`src/rtl/dispatcher_pkg.sv`:
```
// Shared types and defaults for the job dispatcher and its operand FIFO.
package dispatcher_pkg;

    localparam int W_DEF       = 8;
    localparam int DEPTH_DEF   = 4;
    localparam int TIMEOUT_DEF = 15;

    typedef enum logic [1:0] {
        IDLE  = 2'd0,
        ISSUE = 2'd1,
        RUN   = 2'd2
    } state_t;

    // One extra pointer bit separates the full and empty cases.
    function automatic int ptr_width(input int depth);
        return $clog2(depth) + 1;
    endfunction

endpackage

```
`src/rtl/job_fifo.sv`:
```
// Operand FIFO: circular buffer; the pointer MSB distinguishes full from empty.
module job_fifo
    import dispatcher_pkg::*;
#(
    parameter int W     = W_DEF,
    parameter int DEPTH = DEPTH_DEF
) (
    input  logic         clk,
    input  logic         rst,
    input  logic         i_push,
    input  logic [W-1:0] i_data,
    input  logic         i_pop,
    output logic [W-1:0] o_head,
    output logic         o_full,
    output logic         o_empty
);

    localparam int PW = ptr_width(DEPTH);
    localparam int AW = PW - 1;
    localparam logic [PW-1:0] PTR_ONE = {{(PW-1){1'b0}}, 1'b1};

    logic [PW-1:0] r_wr_ptr;
    logic [PW-1:0] r_rd_ptr;
    logic [W-1:0]  r_mem [DEPTH];
    logic          w_do_push;
    logic          w_do_pop;

    // Flags come only from the pointer registers, so a same-cycle pop never frees a slot early.
    assign o_full    = (r_wr_ptr[AW] != r_rd_ptr[AW]) && (r_wr_ptr[AW-1:0] == r_rd_ptr[AW-1:0]);
    assign o_empty   = (r_wr_ptr == r_rd_ptr);
    assign o_head    = r_mem[r_rd_ptr[AW-1:0]];
    assign w_do_push = i_push & ~o_full;
    assign w_do_pop  = i_pop & ~o_empty;

    // Storage and pointer update; pointers wrap naturally.
    always_ff @(posedge clk or negedge rst) begin
        if (!rst) begin
            r_wr_ptr <= '0;
            r_rd_ptr <= '0;
            for (int i = 0; i < DEPTH; i++) begin
                r_mem[i] <= '0;
            end
        end else begin
            if (w_do_push) begin
                r_mem[r_wr_ptr[AW-1:0]] <= i_data;
                r_wr_ptr                <= r_wr_ptr + PTR_ONE;
            end
            if (w_do_pop) begin
                r_rd_ptr <= r_rd_ptr + PTR_ONE;
            end
        end
    end

endmodule

```
`src/rtl/job_dispatcher.sv`:
```
// Job dispatcher: queues operands, issues one job at a time to the control unit,
// captures the result and guards each job with a watchdog.
//
//   state | meaning
//   IDLE  | waiting for a queued operand, an idle control unit and a free output register
//   ISSUE | permit asserted for exactly one cycle, x already loaded
//   RUN   | waiting for feito; watchdog counts down, timeout drops the job
module job_dispatcher
    import dispatcher_pkg::*;
#(
    parameter int W       = W_DEF,
    parameter int DEPTH   = DEPTH_DEF,
    parameter int TIMEOUT = TIMEOUT_DEF
) (
    input  logic         clk,
    input  logic         rst,
    input  logic         in_valid,
    input  logic [W-1:0] in_data,
    output logic         in_ready,
    output logic         permit,
    output logic [W-1:0] x,
    input  logic         bc_ready,
    input  logic         feito,
    input  logic [W-1:0] res,
    output logic         out_valid,
    output logic [W-1:0] out_data,
    input  logic         out_ready,
    output logic         busy,
    output logic         err
);

    localparam int CW = $clog2(TIMEOUT);
    localparam logic [CW-1:0] WD_LOAD = CW'(TIMEOUT - 1);
    localparam logic [CW-1:0] WD_ONE  = {{(CW-1){1'b0}}, 1'b1};

    state_t        r_state;
    state_t        w_state_nxt;
    logic [CW-1:0] r_wd_cnt;
    logic [W-1:0]  r_x;
    logic          r_out_valid;
    logic [W-1:0]  r_out_data;
    logic          r_err;
    logic          w_push;
    logic          w_pop;
    logic          w_capture;
    logic          w_timeout;
    logic          w_fifo_full;
    logic          w_fifo_empty;
    logic [W-1:0]  w_head;

    assign in_ready  = ~w_fifo_full;
    assign w_push    = in_valid & ~w_fifo_full;
    assign permit    = (r_state == ISSUE);
    assign busy      = (r_state != IDLE);
    assign x         = r_x;
    assign out_valid = r_out_valid;
    assign out_data  = r_out_data;
    assign err       = r_err;

    job_fifo #(
        .W     (W),
        .DEPTH (DEPTH)
    ) u_fifo (
        .clk     (clk),
        .rst     (rst),
        .i_push  (w_push),
        .i_data  (in_data),
        .i_pop   (w_pop),
        .o_head  (w_head),
        .o_full  (w_fifo_full),
        .o_empty (w_fifo_empty)
    );

    // Next state and job events; feito only matters in RUN and wins over the watchdog.
    always_comb begin
        w_state_nxt = r_state;
        w_pop       = 1'b0;
        w_capture   = 1'b0;
        w_timeout   = 1'b0;
        unique case (r_state)
            IDLE: begin
                if (!w_fifo_empty && bc_ready && !r_out_valid) begin
                    w_state_nxt = ISSUE;
                    w_pop       = 1'b1;
                end
            end
            ISSUE: begin
                w_state_nxt = RUN;
            end
            RUN: begin
                if (feito) begin
                    w_capture   = 1'b1;
                    w_state_nxt = IDLE;
                end else if (r_wd_cnt == '0) begin
                    w_timeout   = 1'b1;
                    w_state_nxt = IDLE;
                end
            end
            default: begin
                w_state_nxt = IDLE;
            end
        endcase
    end

    // State register.
    always_ff @(posedge clk or negedge rst) begin
        if (!rst) begin
            r_state <= IDLE;
        end else begin
            r_state <= w_state_nxt;
        end
    end

    // Watchdog: loaded during ISSUE so it reaches zero on the TIMEOUT-th RUN cycle.
    always_ff @(posedge clk or negedge rst) begin
        if (!rst) begin
            r_wd_cnt <= '0;
        end else if (r_state == ISSUE) begin
            r_wd_cnt <= WD_LOAD;
        end else if (r_state == RUN && r_wd_cnt != '0) begin
            r_wd_cnt <= r_wd_cnt - WD_ONE;
        end
    end

    // Operand held for the datapath; changes only when a job is popped.
    always_ff @(posedge clk or negedge rst) begin
        if (!rst) begin
            r_x <= '0;
        end else if (w_pop) begin
            r_x <= w_head;
        end
    end

    // Result register; IDLE never issues while it is full, so capture cannot overwrite.
    always_ff @(posedge clk or negedge rst) begin
        if (!rst) begin
            r_out_valid <= 1'b0;
            r_out_data  <= '0;
        end else if (w_capture) begin
            r_out_valid <= 1'b1;
            r_out_data  <= res;
        end else if (r_out_valid && out_ready) begin
            r_out_valid <= 1'b0;
        end
    end

    // Sticky timeout flag; dispatch keeps going after a dropped job.
    always_ff @(posedge clk or negedge rst) begin
        if (!rst) begin
            r_err <= 1'b0;
        end else if (w_timeout) begin
            r_err <= 1'b1;
        end
    end

endmodule

```
`config.mk`:
```
export PLATFORM = asap7
export DESIGN_NAME = job_dispatcher
export DESIGN_NICKNAME = d
export VERILOG_FILES = /design/src/rtl/dispatcher_pkg.sv /design/src/rtl/job_fifo.sv /design/src/rtl/job_dispatcher.sv
export SDC_FILE = /design/constraint.sdc
export NUM_CORES = 1
export LEC_CHECK = 0
export BUFFER_PORTS_ARGS = -buffer_cell BUFx4_ASAP7_75t_R
export CORE_ASPECT_RATIO = 0.75
export CORE_MARGIN = 1.2
export CORE_UTILIZATION = 60
export CORNER = TC
export DETAILED_ROUTE_END_ITERATION = 10
export PLACE_DENSITY = 0.83
export SYNTH_ARGS = -nofsm -noshare
export SYNTH_HDL_FRONTEND = slang
export SYNTH_SLANG_ARGS = --single-unit
```
`constraint.sdc`:
```
# times in ps, capacitances in fF
create_clock -name clk -period 690 [get_ports clk]
set_input_delay 138 -clock clk [delete_from_list [all_inputs] [get_ports clk]]
set_output_delay 138 -clock clk [all_outputs]
set_load 5 [all_outputs]
```
==> flow_summary.toml, run 1 <==
[timing]
tightest_slew_ps = 232
finalCriticalPeriod_ps = 485
rsz0062_at_grt = "no"
finClkSkew_ps = 6.35
hold_violations = 0
slew_viol_final = 0
timing.final.crit_share_pct = 70.4
max_slew_margin_pct = 27.4
tns_ps = 0
setup_viol_count_final = 0
achievable-frequency_mhz = 2060
setup_slack_ps = 205

[place]
gp_congestion = 0.547
hpwl_um = 620
place_ws_ps = 278
port_buffers = 42

[critical_path]
crit_arrival_ps = 347
crit_type = "flip-flop to output pin"
critPathRequiredTime_ps = 552
cp_max_fo = 29
endpoint_kind = "output pin"
critPathLaunchType = "flip-flop"

[clocking]
cts_resized = 0
holdBufCountCts = 0
clock_latency_ps = 63
cts-root-buf = "BUFx2"
cts_setup_buffers = 0
cts_tree = "done"
htreeDepth = 3
cts_inserted_buffers = 9
cts.sinks = 62
cts_buffer_depth = 2
cts.clk_slew.worst_paths_ps = 30

[synth]
synth_ff_type = "DFFASRHQNx1"
ys_seq_area_share_pct = 49.8
synth_seq_cells = 62
syn_avg_cell_area_um2 = 0.147
synthesis.area_um2 = 47.2
synth.distinct_cells = 31
synth-async-reset-ratio_pct = 100
syn_inst = 322
ys_warn_count = 1

[cells_and_area]
antenna_cells = 0
final_cell_mix = "DFFASRHQNx1 (62), TIEHIx1 (62), INVx1 (56)"
areaGrowthSynthToFinish_pct = 16.6
fill_cells = 375
fin_nets = 439
drive_gt1_share_pct = 32.5
postLayoutCoreUtil_pct = 74.4

[global_route]
grt_use_m3_pct = 16.3
busiest_layer = "M2"
grt.total_usage_pct = 8.64
grt_pass1_wl_mm = 1.43
use_m2_pct = 21.1
grt_max_degree = 63
grt-ovfl-total = 0
grtUsagem4_pct = 3.15
grt_pass1_vias = 2828

[power]
powerDensity_nw_per_um2 = 11300
p_leak_nw = 35.4
vdd_ir_drop_max_mv = 3.67

[floorplan]
rows = 27
die_x_um = 12.6
ios = 43
initial_core_util_pct = 63.8
dieArea_um2 = 127
core-area_um2 = 74.0
die_height_um = 10.1

[drt]
vias_per_cell = 6.81
ant_nets = 0
wl_per_cell_um = 1.82
first_iter_violations = 62
drc_errors = 0
drt_pass1_iterations = 4
routed_wl_um = 863
vias = 3236

[run]
max_cap_violations = 0

[worst_hold_path]
hold_class = "flip-flop to flip-flop"

[outcome]
status = "finished clean"
[flip-flops by register name (all words and copies together), names as in the netlist]
signal and flops:
u_fifo.r_mem 32, out_data 8, x 8, r_wd_cnt 4, u_fifo.r_rd_ptr 3, u_fifo.r_wr_ptr 3
r_state 2, err 1, out_valid 1
[kinds of logic (layout without fill, tap and decap cells)]
family                    Yosys count  count (layout)  share of synthesized area (%)
AOI/OAI and AO/OA                  88              88                           19.7
xor gates and xnor gates            9               9                           3.18
buffers and inverters              76             114                           9.45
DFF                                62              62                           49.8
other                               1              62                         0.0926
and+or+nand+nor                    86              86                           17.8
[Yosys cell counts, types with 5 or more instances]
cell type / instances / area share (%)
AND3x1: 5 / 0.93
AO21x1: 20 / 3.7
BUFx2: 10 / 1.5
DFFASRHQNx1: 62 / 50
INVx1: 56 / 5.2
NAND2x1: 20 / 3.7
NOR2x1: 10 / 1.9
OA211x2: 8 / 2.0
OA21x2: 47 / 10
OAI21x1: 8 / 2.0
OR2x2: 14 / 2.6
OR4x1: 25 / 5.4
[path summary, 6_finish.rpt]
path	startpoint	end	slack [ps]	depth (start not counted)
min in group asynchronous	rst	u_fifo.r_mem[12]$_DFFE_PN0P_	93	1
max reg2reg	u_fifo.r_rd_ptr[1]$_DFFE_PN0P_	u_fifo.r_wr_ptr[2]$_DFFE_PN0P_	282	4
max in group asynchronous	rst	u_fifo.r_mem[27]$_DFFE_PN0P_	547	1
min	err$_DFFE_PN0P_	err$_DFFE_PN0P_	56	1
min reg2reg	err$_DFFE_PN0P_	err$_DFFE_PN0P_	56	1
max	u_fifo.r_rd_ptr[1]$_DFFE_PN0P_	in_ready	205	4
[metrics by stage]
step | area [µm²] | total power, mW | hold slack (ps) | std cells
6_report | 55.1 | 0.624 | 56.5 | 475
5_1_grt | 55.1 | 0.647 | 57.7 | 475
4_1_cts | 55.1 | 0.624 | 56.9 | 475
3_5_place_dp | 53.8 | 0.565 | 58.3 | 460
3_3_place_gp | 53.8 | 0.559 | 55.6 | 460
2_1_floorplan | 49.9 | 0.521 | 53.6 | 383
[layer usage]
metal | routed length (µm) | part of all wire [%]
M2 | 323 | 37
M3 | 404 | 47
M4 | 112 | 13
M5 | 20 | 2.3
M6 | 2 | 0.23
M7 | 0 | 0
[critical path, stage by stage, from the launching register on]
cell	delay, ps
DFFASRHQNx1	159
XNOR2x1	51
AND3x1	33
INVx1	8
BUFx4	30
[power breakdown]
group	switching (mW)	internal [mW]	total (mW)
clock	0.0376	0.0237	0.0613
sequential	0.0616	0.185	0.246
combinational	0.151	0.165	0.316
total	0.250	0.374	0.624
[layout make-up]
class | instances | area (µm²) | area share, %
multi-input combinational | 183 | 19.2 | 34.9
timing repair buffer | 42 | 4.29 | 7.79
sequential | 62 | 23.5 | 42.7
clock buffer | 12 | 1.01 | 1.83
tie | 62 | 2.71 | 4.93
clock inverter | 3 | 0.233 | 0.424
tap | 54 | 1.57 | 2.86
inverter | 57 | 2.54 | 4.61
(Power assumes the default switching activity.)
==> run 2: changes to the inputs <==
--- a/config.mk
+++ b/config.mk
@@ -8,10 +8,10 @@
 export BUFFER_PORTS_ARGS = -buffer_cell BUFx4_ASAP7_75t_R
 export CORE_ASPECT_RATIO = 0.75
 export CORE_MARGIN = 1.2
-export CORE_UTILIZATION = 60
+export CORE_UTILIZATION = 53
 export CORNER = TC
 export DETAILED_ROUTE_END_ITERATION = 10
-export PLACE_DENSITY = 0.83
+export PLACE_DENSITY = 0.78
 export SYNTH_ARGS = -nofsm -noshare
 export SYNTH_HDL_FRONTEND = slang
 export SYNTH_SLANG_ARGS = --single-unit
==> constraint.sdc (replaced) <==
# times in ps, capacitances in fF
create_clock -name clk -period 430 [get_ports clk]
set_input_delay 86 -clock clk [delete_from_list [all_inputs] [get_ports clk]]
set_output_delay 86 -clock clk [all_outputs]
set_load 5 [all_outputs]
==> flow_summary.toml, run 2 (synthesized netlist as in run 1, its figures left out) <==
[floorplan]
die_height_um = 10.6
core-area_um2 = 85.0
ios = 43
die_x_um = 13.3
dieArea_um2 = 141
rows = 29
initial_core_util_pct = 55.5

[global_route]
busiest_layer = "M2"
grt_pass1_vias = 2859
grt_max_degree = 63
grt_pass1_wl_mm = 1.42
grt_use_m3_pct = 13.4
grt-ovfl-total = 0
use_m2_pct = 20.4
grt.total_usage_pct = 7.79
grtUsagem4_pct = 2.66

[cells_and_area]
antenna_cells = 0
final_cell_mix = "DFFASRHQNx1 (62), TIEHIx1 (62), INVx1 (56)"
largest_reg_flops = 32
postLayoutCoreUtil_pct = 65.9
fin_nets = 442
drive_gt1_share_pct = 33.2
regMostFlops = "u_fifo.r_mem"
areaGrowthSynthToFinish_pct = 18.6

[power]
vdd_ir_drop_max_mv = 8.57
powerDensity_nw_per_um2 = 18500
p_leak_nw = 36.6

[clocking]
cts_tree = "done"
cts-root-buf = "BUFx4"
clock_latency_ps = 62
holdBufCountCts = 0
cts_inserted_buffers = 9
cts_setup_buffers = 0
cts.clk_slew.worst_paths_ps = 22
cts_resized = 0
htreeDepth = 3
cts_buffer_depth = 2
cts.sinks = 62

[outcome]
status = "finished clean"

[place]
port_buffers = 42
gp_congestion = 0.550
hpwl_um = 615

[timing]
finClkSkew_ps = 3.63
setup_viol_count_final = 0
max_slew_margin_pct = 45.7
tightest_slew_ps = 174
tns_ps = 0
slew_viol_final = 0
rsz0062_at_grt = "no"
achievable-frequency_mhz = 2740
timing.final.crit_share_pct = 85.0
hold_violations = 0
finalCriticalPeriod_ps = 366

[drt]
drc_errors = 0
drt_pass1_iterations = 4
vias = 3107
first_iter_violations = 117
ant_nets = 0
routed_wl_um = 862
vias_per_cell = 6.43
wl_per_cell_um = 1.78

[critical_path]
cp_max_fo = 12
reg2reg_slack_ps = 94
critPathLaunchType = "flip-flop"
crit_type = "flip-flop to output pin"
crit_arrival_ps = 280
endpoint_kind = "output pin"
critPathRequiredTime_ps = 344

[run]
max_cap_violations = 0

[worst_hold_path]
hold_class = "input pin to async pin"
==> run 2: cell count changes in the layout (fill, tap and decap cells not counted), sizes merged <==
cell and change:
INV -1, BUF +5
==> run 2: worst paths after layout <==
kind / start / endpoint / cells past startpoint
max in group asynchronous: rst / x[2]$_DFFE_PN0P_ / 1
worst max-delay path: u_fifo.r_rd_ptr[0]$_DFFE_PN0P_ / in_ready / 4
min in group clk: res[0] / out_data[0]$_DFFE_PN0P_ / 2
worst min-delay path: rst / u_fifo.r_mem[19]$_DFFE_PN0P_ / 1
worst max register to register: u_fifo.r_rd_ptr[0]$_DFFE_PN0P_ / u_fifo.r_wr_ptr[2]$_DFFE_PN0P_ / 4
worst min register to register: err$_DFFE_PN0P_ / err$_DFFE_PN0P_ / 1
==> run 2: final cells by class <==
class                   instances  area (µm²)
clock buffers                  14        1.65
clock inverters                 2       0.146
fillers                       444        29.0
inverters                      57        2.54
multi-input cells             183        19.2
flip-flops and latches         62        23.5
well taps                      58        1.69
tie cells                      62        2.71
repair buffers                 45        4.55
==> run 2: stage by stage <==
step           power [mW]  hold slack, ps  setup WS (ps)  cell area (µm²)  cells
2_1_floorplan       0.836            53.6            173             49.9    383
6_report             1.04            40.5           64.5             56.0    483
3_3_place_gp        0.902            55.7            105             54.2    467
4_1_cts              1.04            50.9           64.3             56.0    483
3_5_place_dp        0.910            55.9            101             54.2    467
5_1_grt              1.08            44.3           56.7             56.0    483
==> run 2: critical path: stages (launching register included) <==
cell,delay (ps)
DFFASRHQNx1,107
XNOR2x1,41
AND3x1,30
INVx1,9
BUFx4,30
==> run 2: per-layer routing <==
| metal | wire length, µm | part of all wire (%) | up-vias |
|---|---|---|---|
| M1 | - | - | 1186 |
| M2 | 359 | 42 | 1689 |
| M3 | 378 | 44 | 202 |
| M4 | 99 | 11 | 30 |
| M5 | 24 | 2.8 | 0 |
| M6 | 0 | 0 | 0 |
| M7 | 0 | 0 | - |
==> run 2: report_power, final <==
| group | switching [mW] | total [mW] | internal (mW) | leakage [nW] |
|---|---|---|---|---|
| Combinational | 0.274 | 0.541 | 0.267 | 22.9 |
| Clock | 0.0605 | 0.131 | 0.0709 | 2.22 |
| Sequential | 0.0653 | 0.363 | 0.297 | 11.5 |
==> run 3: changes to the inputs <==
--- a/config.mk
+++ b/config.mk
@@ -5,7 +5,7 @@
 export SDC_FILE = /design/constraint.sdc
 export NUM_CORES = 1
 export LEC_CHECK = 0
-export BUFFER_PORTS_ARGS = -buffer_cell BUFx4_ASAP7_75t_R
+export BUFFER_PORTS_ARGS = -buffer_cell BUFx3_ASAP7_75t_R
 export CORE_ASPECT_RATIO = 0.75
 export CORE_MARGIN = 1.2
 export CORE_UTILIZATION = 53
==> flow_summary.toml, run 3 (synthesized netlist as in run 1, its figures left out) <==
[outcome]
status = "finished clean"

[clocking]
htreeDepth = 3
cts_inserted_buffers = 9
clock_latency_ps = 61
cts_tree = "done"
cts_resized = 0
cts_setup_buffers = 0
cts-root-buf = "BUFx4"
cts.clk_slew.worst_paths_ps = 21
cts.sinks = 62
cts_buffer_depth = 2
holdBufCountCts = 0

[cells_and_area]
fin_nets = 442
postLayoutCoreUtil_pct = 65.2
largest_reg_flops = 32
final_cell_area_um2 = 55.4
final_cell_mix = "DFFASRHQNx1 (62), TIEHIx1 (62), INVx1 (56)"
areaGrowthSynthToFinish_pct = 17.4
regMostFlops = "u_fifo.r_mem"
drive_gt1_share_pct = 33.0
antenna_cells = 0

[drt]
first_iter_violations = 89
drc_errors = 0
wl_per_cell_um = 1.79
wl_m3_um = 380
vias_per_cell = 6.57
drt_pass1_iterations = 3
ant_nets = 0
vias = 3168
wl_m4_um = 101
drt-m2-wl_um = 359
routed_wl_um = 865

[global_route]
grt_pass1_wl_mm = 1.38
grt.total_usage_pct = 7.61
grt_pass1_vias = 2779
grt_max_degree = 63
grt-ovfl-total = 0

[timing]
setup_viol_count_final = 0
slew_viol_final = 0
max_slew_margin_pct = 34.6
hold_violations = 0
rsz0062_at_grt = "no"
timing.final.crit_share_pct = 83.0
finClkSkew_ps = 3.14
achievable-frequency_mhz = 2800
tns_ps = 0
finalCriticalPeriod_ps = 357
tightest_slew_ps = 209

[critical_path]
crit_type = "flip-flop to output pin"
critPathLaunchType = "flip-flop"
crit_arrival_ps = 271
cp_max_fo = 12
endpoint_kind = "output pin"
critPathRequiredTime_ps = 344
reg2reg_slack_ps = 90

[place]
hpwl_um = 608
dpl_cell_area_um2 = 53.6
gp_congestion = 0.548
port_buffers = 42

[power]
power_frac_comb_pct = 51.9
powerDensity_nw_per_um2 = 18700
p_leak_nw = 35.9
vdd_ir_drop_max_mv = 7.35
seqPwrFrac_pct = 35.1
power.switching_mw = 0.403
clkPwrFrac_pct = 13.0
p_total_mw = 1.03
p_int_mw = 0.631
switching_share_pct = 39.0

[floorplan]
rows = 29
die_height_um = 10.6
dieArea_um2 = 141
die_x_um = 13.3
ios = 43
core-area_um2 = 85.0
initial_core_util_pct = 55.5

[run]
max_cap_violations = 0

[worst_hold_path]
hold_class = "input pin to async pin"
run 3: cell count changes in the layout (fill, tap and decap cells not counted), sizes merged:
| cell | change |
|---|---|
| BUF | -1 |
run 3: routing by layer:
layer | GRT usage [%] | part of all wire (%) | vias up
M5 | 2.04 | 2.8 | 0
M7 | 0 | 0 | -
M1 | - | - | 1185
M3 | 13.2 | 44 | 219
M6 | 0 | 0 | 0
M2 | 19.7 | 42 | 1736
M4 | 2.63 | 12 | 28
run 3: through the flow:
step,setup slack (ps),hold WS [ps],cells
after global routing,60.7,39.4,482
final,73.2,41.2,482
after detailed placement,101,55.8,467
after floorplan,173,53.6,383
after CTS,72.5,41.1,482
after global placement,105,56.0,467
run 3: power by group through the flow:
stage	sequential, mW	combinational (mW)	clock [mW]
after floorplan	0.348	0.489	0
after global routing	0.368	0.560	0.142
after CTS	0.363	0.537	0.136
after global placement	0.366	0.529	0
after detailed placement	0.368	0.535	0
final	0.363	0.536	0.135
run 3: cell type report:
cell class / count / area, µm²
Clock buffer: 13 / 1.68
Clock inverter: 2 / 0.146
Fill cell: 460 / 29.6
Inverter: 57 / 2.54
Multi-Input combinational cell: 183 / 19.2
Sequential cell: 62 / 23.5
Tap cell: 58 / 1.69
Tie cell: 62 / 2.71
Timing Repair Buffer: 45 / 3.94
run 3: critical path, cell delays in order, from the launching register on:
cell,delay [ps]
DFFASRHQNx1,105
XNOR2x1,41
AND3x1,30
INVx1,9
BUFx3,23
run 3: path summary, 6_finish.rpt:
kind | end | cells past startpoint | from
setup reg to reg | u_fifo.r_wr_ptr[2]$_DFFE_PN0P_ | 4 | u_fifo.r_rd_ptr[0]$_DFFE_PN0P_
setup / recovery | in_ready | 4 | u_fifo.r_rd_ptr[0]$_DFFE_PN0P_
hold reg to reg | err$_DFFE_PN0P_ | 1 | err$_DFFE_PN0P_
hold / removal | u_fifo.r_mem[22]$_DFFE_PN0P_ | 1 | rst
min in group clk | out_data[6]$_DFFE_PN0P_ | 2 | res[6]
max in group asynchronous | err$_DFFE_PN0P_ | 1 | rst
